### src/rtl/mem_access_stage_pkg.sv
// mem_access_stage_pkg: opcodes, FSM state encoding and decode helpers for the MEM stage
package mem_access_stage_pkg;
  localparam logic [5:0] OP_LW = 6'b100011;
  localparam logic [5:0] OP_SW = 6'b101011;
  typedef enum logic {ST_IDLE, ST_ACCESS} state_t;
  function automatic logic is_mem_op(input logic [5:0] op);
    return (op == OP_LW) || (op == OP_SW);
  endfunction
endpackage

### src/rtl/mem_access_stage_counter.sv
// mem_timeout_counter: counts unacknowledged ACCESS cycles and flags the last allowed one
module mem_timeout_counter #(
  parameter int TIMEOUT_CYCLES = 255
) (
  input  logic clock,
  input  logic reset,
  input  logic clear,
  input  logic enable,
  output logic terminal
);
  localparam int W = $clog2(TIMEOUT_CYCLES + 1);
  logic [W-1:0] count;
  // wait counter, restarted whenever the stage is not waiting on memory
  always_ff @(posedge clock)
    if (!reset || clear) count <= '0;
    else if (enable) count <= count + W'(1);
  assign terminal = count == W'(TIMEOUT_CYCLES - 1);
endmodule

### src/rtl/mem_access_stage.sv
// mem_access_stage: MEM pipeline stage performing lw/sw over a req/ack data-memory handshake
module mem_access_stage
  import mem_access_stage_pkg::*;
#(
  parameter int TIMEOUT_CYCLES = 255,
  parameter int ALIGN_CHECK    = 1
) (
  input  logic        clock,
  input  logic        reset,
  input  logic        in_valid,
  input  logic [31:0] alu_result,
  input  logic [31:0] alu_data,
  input  logic [7:0]  control_mem,
  input  logic [5:0]  opcode_mem,
  output logic        stall_out,
  output logic        dmem_req,
  output logic        dmem_we,
  output logic [31:0] dmem_addr,
  output logic [31:0] dmem_wdata,
  input  logic [31:0] dmem_rdata,
  input  logic        dmem_ack,
  output logic        wb_valid,
  output logic [31:0] wb_data,
  output logic [7:0]  wb_control,
  output logic [5:0]  wb_opcode,
  output logic        fault
);
  state_t      state, state_next;
  logic [31:0] hold_addr, hold_data;
  logic [7:0]  hold_control;
  logic [5:0]  hold_opcode;
  logic        accept, mem_op, misaligned, start, done, terminal, timeout;
  assign accept     = state == ST_IDLE && in_valid;
  assign mem_op     = is_mem_op(opcode_mem);
  assign misaligned = mem_op && ALIGN_CHECK != 0 && alu_result[1:0] != 2'b00;
  assign start      = accept && mem_op && !misaligned;
  assign done       = state == ST_ACCESS && dmem_ack;
  assign timeout    = state == ST_ACCESS && !dmem_ack && terminal;
  assign stall_out  = state == ST_ACCESS;
  assign dmem_req   = state == ST_ACCESS;
  assign dmem_we    = state == ST_ACCESS && hold_opcode == OP_SW;
  assign dmem_addr  = {hold_addr[31:2], 2'b00};
  assign dmem_wdata = hold_data;
  mem_timeout_counter #(.TIMEOUT_CYCLES(TIMEOUT_CYCLES)) u_timeout (
    .clock   (clock),
    .reset   (reset),
    .clear   (state == ST_IDLE),
    .enable  (state == ST_ACCESS && !dmem_ack),
    .terminal(terminal)
  );
  // state register
  always_ff @(posedge clock)
    if (!reset) state <= ST_IDLE;
    else state <= state_next;
  // enter ACCESS on an aligned lw/sw; leave on ack (which beats timeout) or timeout
  always_comb begin
    state_next = state;
    if (start) state_next = ST_ACCESS;
    if (done || timeout) state_next = ST_IDLE;
  end
  // holding regs for the in-flight access and the registered MEM/WB bundle
  always_ff @(posedge clock) begin
    if (!reset) begin
      hold_addr    <= '0;
      hold_data    <= '0;
      hold_control <= '0;
      hold_opcode  <= '0;
      wb_valid     <= 1'b0;
      wb_data      <= '0;
      wb_control   <= '0;
      wb_opcode    <= '0;
      fault        <= 1'b0;
    end else begin
      wb_valid <= 1'b0;
      fault    <= 1'b0;
      if (start) begin
        hold_addr    <= alu_result;
        hold_data    <= alu_data;
        hold_control <= control_mem;
        hold_opcode  <= opcode_mem;
      end else if (accept) begin
        wb_valid   <= 1'b1;
        fault      <= misaligned;
        wb_data    <= alu_result;
        wb_control <= misaligned ? 8'h00 : control_mem;
        wb_opcode  <= opcode_mem;
      end else if (done) begin
        wb_valid   <= 1'b1;
        wb_data    <= hold_opcode == OP_SW ? hold_addr : dmem_rdata;
        wb_control <= hold_control;
        wb_opcode  <= hold_opcode;
      end else if (timeout) begin
        wb_valid   <= 1'b1;
        fault      <= 1'b1;
        wb_data    <= '0;
        wb_control <= 8'h00;
        wb_opcode  <= hold_opcode;
      end
    end
  end
endmodule
### config.mk
export PLATFORM = ihp-sg13g2
export DESIGN_NAME = mem_access_stage
export DESIGN_NICKNAME = d
export VERILOG_FILES = /design/src/rtl/mem_access_stage_pkg.sv /design/src/rtl/mem_access_stage_counter.sv /design/src/rtl/mem_access_stage.sv
export SDC_FILE = /design/constraint.sdc
export NUM_CORES = 1
export LEC_CHECK = 0
export BUFFER_PORTS_ARGS = -buffer_cell sg13g2_buf_2
export CAP_MARGIN = 15
export CELL_PAD_IN_SITES_DETAIL_PLACEMENT = 2
export CELL_PAD_IN_SITES_GLOBAL_PLACEMENT = 2
export CORE_MARGIN = 20
export CORE_UTILIZATION = 34
export DETAILED_ROUTE_END_ITERATION = 10
export HOLD_SLACK_MARGIN = 0.03
export PLACE_DENSITY_LB_ADDON = 0.1
export SYNTH_ARGS = -nofsm -noshare
export SYNTH_HDL_FRONTEND = slang
export SYNTH_HIERARCHICAL = 1
export SYNTH_SLANG_ARGS = --single-unit
### constraint.sdc
create_clock -name clock -period 1.8 [get_ports clock]
set_input_delay 0.54 -clock clock [delete_from_list [all_inputs] [get_ports clock]]
set_output_delay 0.54 -clock clock [all_outputs]
set_load 0.02 [all_outputs]
==> out/qor.csv, run 1 <==
metric,value,unit
cts bufs inserted,49,
DP HPWL,28500,µm
vias in the first global route,7321,
Finished Layout Cells,1206,
clock sink total,135,
Clock Pin Slew Worst Setup and Hold Paths,0.03,ns
kind of end point of the critical path,primary output,
Critical Path Source Type,flip-flop,
die area,55600,µm²
synthesized instance count,782,
Clock Skew,0.00501,ns
worst-margin pin slew,0.238,ns
Hold Path Class,flip-flop to flip-flop,
Synth Cell Area,13000,µm²
share of layout cells above drive strength 1,25.6,%
largest cells by area after synthesis,"dfrbpq_1, a221oi_1, nand2_1, a21oi_1, nand2b_1",
Rel. slew slack,90.5,%
largest net degree at the start of global routing,17,
initial antenna violation count,0,
final count of negative-setup-slack endpoints,0,
nets@finish,1315,
drt pass-1 iters,4,
Synth Flop Type,dfrbpq_1,
Final Cycle Share,92.6,%
CP top delay family,simple AND/OR/NAND/NOR gates,
total grt overflow,0,
max-fanout violation count,1,
ANT cells,0,
floorplan row count,51,
I/O Buffers,226,
wire length per cell,29.1,µm
"IR drop worst, VDD",7540,µV
GRT Util Overall,8.27,%
Die X,236,µm
Max Cap Viol,0,
Setup CP Type,flip-flop to primary output,
cts repair resizes,0,
Worst EP required,1.26,ns
post-route ant nets,0,
Core ar.,37700,µm²
Tot Pwr,0.00835,W
cell taking the most area after synthesis,dfrbpq_1,
Final Max Slew Viols,0,
Iteration-0 DRC Markers,250,
Pwr per Cell Area,478,nW/µm²
io pins,229,
CTS max path bufs,3,
Mean Syn Cell Area,16.7,µm²
worst path bufs/invs,1,
H-tree Lvls,5,
CP max stage cell,nor4_1,
CTS tree,built,
vias per cell,5.35,
Layout area overhead,34.2,%
peak per-stage delay on the critical path,0.23,ns
hold_buf cts,0,
Fill cells,2495,
cells along the critical path,"nand2_1, nor4_1, and2_1, buf_2",
outcome,"finished, violations left",
maximum fanout along the worst path,3,
sequential fraction of the synthesis area,50.8,%
Synth top area share,50.8,%
Starting Density,34.6,%
tap cells,0,
static leakage,1330,nW
fin crit period,1.67,ns
"Clk Latency, worst-skew pair",0.37,ns
setup bufs post-CTS,0,
first-pass GRT wire length,52400,µm
Residual DRC,0,
Seq cells post-synth,135,
endpoints failing hold,0,
Vias,6458,
synth warn,4,
# placed instances,1150,
maximum clock frequency,0.600,GHz
Root Buffer,buf_8,
Post-Route WL,35100,µm
worst path arrival time,1.13,ns
Final GP Congestion,0.549,
RSZ-0062 raised after global routing,false,
Yosys cell types,36,
Die H,236,µm
failing checks,max-fanout violations,
Sum Neg Setup Slack,0,ns
[metal layers]
layer   GRT usage, %  share of wire, %  up-vias  routed length, µm
Metal5             0             0.014        -                  5
Metal4         0.198               1.5        4                541
Metal3          13.2                44       55              15400
Metal2          20.5                54     2935              19100
Metal1             -                 -     3464                  -
[layout by cell type (no fill, tap or decap)]
cell type,instances
buf_1,81
and4_1,2
a21o_1,1
or4_1,1
xnor2_1,3
nor4_1,1
tielo,2
tiehi,135
or3_1,2
and3_1,1
nor2b_1,13
buf_2,247
dfrbpq_1,135
a21o_2,1
nand3_1,3
buf_4,1
or2_1,3
buf_8,41
nand3b_1,1
nand2_1,137
nor3_1,1
a22oi_1,12
and2_1,17
buf_16,16
nand2b_1,73
a21oi_2,1
inv_1,55
a21oi_1,76
nand4_1,3
nor2_1,16
a221oi_1,75
nand2b_2,1
o21ai_1,13
nor4_2,1
xor2_1,1
mux2_1,34
[path summary, 6_finish.rpt]
| path | start | end | slack (ns) | cells after the start |
|---|---|---|---|---|
| setup / recovery | hold_opcode[0] | dmem_we | 0.13 | 4 |
| hold / removal | hold_addr[0] | hold_addr[0] | 0.27 | 1 |
| setup reg to reg | u_timeout/count[2] | wb_data[24] | 0.19 | 7 |
| hold reg to reg | hold_addr[0] | hold_addr[0] | 0.27 | 1 |
[where the power goes]
| group | switching [W] | internal [W] | total, W |
|---|---|---|---|
| clock network | 0.00113 | 0.00264 | 0.00377 |
| logic | 0.000242 | 0.000170 | 0.000412 |
| registers | 0.0000236 | 0.00414 | 0.00417 |
[cell type report]
class | count | area, µm² | share of cell area (%)
Timing Repair Buffer | 337 | 3030 | 17.4
Clock buffer | 49 | 1500 | 8.61
Inverter | 48 | 261 | 1.50
Multi-Input combinational cell | 493 | 5030 | 28.8
Tie cell | 137 | 994 | 5.69
Clock inverter | 7 | 38.1 | 0.218
Sequential cell | 135 | 6610 | 37.9
[cells in the mapped netlist, types with 13 or more instances]
cell type / count
buf_2: 29
a221oi_1: 75
nor2b_1: 13
buf_1: 52
dfrbpq_1: 135
nor2_1: 16
inv_1: 48
o21ai_1: 13
and2_1: 17
nand2b_1: 73
a21oi_1: 76
nand2_1: 137
mux2_1: 34
[metrics by stage]
step                utilization, %  hold WS (ns)  setup slack, ns  cell area [µm²]
global route                  46.4         0.297           0.0229            17500
CTS                           46.4         0.278           0.0975            17500
finish                        46.4         0.272            0.133            17500
global placement              42.3         0.268           0.0806            15900
floorplan                        -         0.255            0.316            14000
detailed placement            42.3         0.271           0.0436            15900
[flip-flops by register name, indices dropped and copies added (netlist names)]
register	cells
dmem_wdata	32
fault	1
wb_valid	1
wb_opcode	6
hold_control	8
hold_opcode	6
u_timeout/count	8
hold_addr	32
wb_control	8
wb_data	32
dmem_req	1
[cell families after synthesis]
logic type | count (synthesis) | synth area share, %
AOI/OAI and AO/OA | 179 | 15.9
DFF | 135 | 50.8
and+or+nand+nor | 276 | 17.5
xor gates and xnor gates | 4 | 0.446
muxes | 34 | 4.74
other | 3 | 0.167
buffers and inverters | 151 | 10.5
Power figures use the tool's default switching activity.
==> run 2: changes to the inputs <==
--- a/config.mk
+++ b/config.mk
@@ -10,7 +10,7 @@
 export CELL_PAD_IN_SITES_DETAIL_PLACEMENT = 2
 export CELL_PAD_IN_SITES_GLOBAL_PLACEMENT = 2
 export CORE_MARGIN = 20
-export CORE_UTILIZATION = 34
+export CORE_UTILIZATION = 37
 export DETAILED_ROUTE_END_ITERATION = 10
 export HOLD_SLACK_MARGIN = 0.03
 export PLACE_DENSITY_LB_ADDON = 0.1
==> constraint.sdc (replaced) <==
create_clock -name clock -period 2 [get_ports clock]
set_input_delay 0.6 -clock clock [delete_from_list [all_inputs] [get_ports clock]]
set_output_delay 0.6 -clock clock [all_outputs]
set_load 0.02 [all_outputs]
==> run 2 against run 1 <==
  * The run still ends with max-fanout violations unresolved
  * Sequential power shrank 10%
  * Flip-flop and latch count is the same
  * Largest cell class unchanged
  * Global-route usage up 0.93 points
  * Power shrank 10%
  * Clock skew up 0.0028 ns
  * Sequential share of layout area grew 0.23 points
  * Count of clock-buffer cells in the layout unchanged
  * Clock power down 10%
  * Register-to-register slack better by 0.18 ns
  * Die area down 6.8%
  * Combinational power is 10% lower
  * Non-clock buffer count shrank 3
==> out/qor.csv, run 2 (same netlist as run 1, synthesis figures left out) <==
metric,value,unit
outcome,"finished, violations left",
failing checks,max-fanout violations,
first-pass GRT wire length,53800,µm
worst setup path endpoint,dmem_we,
endpoints failing hold,0,
die area,51800,µm²
vias per cell,5.38,
"Clk Latency, worst-skew pair",0.37,ns
worst reg2reg setup slack,0.37,ns
tap cells,0,
fin crit period,1.76,ns
share of layout cells above drive strength 1,24.9,%
"commonest non-fill, non-tap cells in the layout","buf_2, nand2_1, dfrbpq_1, tiehi, buf_1",
kind of end point of the critical path,primary output,
FF-to-FF Start,u_timeout/count[2],
Finished Layout Cells,1203,
setup bufs post-CTS,0,
Critical Path Source Type,flip-flop,
Reg2Reg Depth,7,
I/O Buffers,226,
DP HPWL,28900,µm
io pins,229,
ANT cells,0,
drt pass-1 iters,4,
Max Cap Viol,0,
Rel. slew slack,88.9,%
Worst EP required,1.40,ns
Hold Path Class,flip-flop to flip-flop,
floorplan row count,48,
post-route ant nets,0,
static leakage,1100,nW
Final GP Congestion,0.564,
# placed instances,1147,
"IR drop worst, VDD",12400,µV
maximum clock frequency,0.568,GHz
Root Buffer,buf_8,
vias in the first global route,7314,
Iteration-0 DRC Markers,309,
Post-Route WL,36200,µm
maximum fanout along the worst path,3,
Die H,228,µm
Residual DRC,0,
nets@finish,1312,
Sum Neg Setup Slack,0,ns
wire length per cell,30.1,µm
largest net degree at the start of global routing,17,
Starting Density,38.3,%
RSZ-0062 raised after global routing,false,
"commonest non-fill, non-tap cell in the layout",buf_2,
clock sink total,135,
Layout area overhead,33.3,%
cts repair resizes,0,
final count of negative-setup-slack endpoints,0,
r2r endpoint,wb_control[4],
WHS,0.269,ns
Vias,6478,
Final Cycle Share,88.0,%
Pwr per Cell Area,433,nW/µm²
GRT Util Overall,9.20,%
CTS tree,built,
Core ar.,34000,µm²
Setup CP Type,flip-flop to primary output,
initial antenna violation count,0,
cts bufs inserted,49,
Critical Path Start,hold_opcode[0],
CTS max path bufs,3,
H-tree Lvls,5,
fin util,51.1,%
Clock Pin Slew Worst Setup and Hold Paths,0.03,ns
Final Max Slew Viols,0,
worst-margin pin slew,0.278,ns
hold_buf cts,0,
worst path arrival time,1.16,ns
Tot Pwr,0.00751,W
total grt overflow,0,
max-fanout violation count,1,
Die X,228,µm
Fill cells,2225,
Clock Skew,0.00781,ns
## run 2: changes by cell type in the layout (fill, tap and decap cells not counted), sizes merged
cell  before  now
buf      386  383
## run 2: cell type report
cell class | instances | area, µm² | area share (%)
Clock buffer | 49 | 1500 | 8.66
Sequential cell | 135 | 6610 | 38.1
Tie cell | 137 | 994 | 5.73
Clock inverter | 7 | 38.1 | 0.219
Inverter | 48 | 261 | 1.50
Timing Repair Buffer | 334 | 2920 | 16.8
Multi-Input combinational cell | 493 | 5040 | 29.0
## run 2: routing by layer
| metal | wire [µm] | global-route usage (%) | vias up | part of all wire (%) |
|---|---|---|---|---|
| Metal1 | - | - | 3456 | - |
| Metal2 | 20400 | 23.8 | 2956 | 56 |
| Metal5 | 0 | 0 | - | 0 |
| Metal4 | 552 | 0.102 | 0 | 1.5 |
| Metal3 | 15300 | 14.0 | 66 | 42 |
## run 2: stage by stage
step | worst slack (ns) | cell area, µm²
finish | 0.239 | 17400
global route | 0.151 | 17400
CTS | 0.0210 | 17400
floorplan | 0.456 | 14000
global placement | 0.189 | 15800
detailed placement | 0.158 | 15800
## run 2: worst min path at each step
stage	start	end	slack [ns]	cells after the start
after floorplan	hold_addr[0]	hold_addr[0]	0.25	1
after global placement	hold_addr[1]	hold_addr[1]	0.27	1
after detailed placement	hold_addr[0]	hold_addr[0]	0.27	1
after CTS	hold_addr[0]	hold_addr[0]	0.28	1
after global routing	hold_addr[0]	hold_addr[0]	0.28	1
final	hold_addr[0]	hold_addr[0]	0.27	1
## run 2: power by group
group	total (W)	switching (W)	internal, W
Combinational	0.000369	0.000222	0.000147
Sequential	0.00375	0.0000210	0.00373
Clock	0.00339	0.00102	0.00238
## run 2: worst max-delay path, stage by stage, from the launching register on
cell and delay (ns):
dfrbpq_1 0.20, nand2_1 0.08, nor4_2 0.25, and2_1 0.15, buf_2 0.10
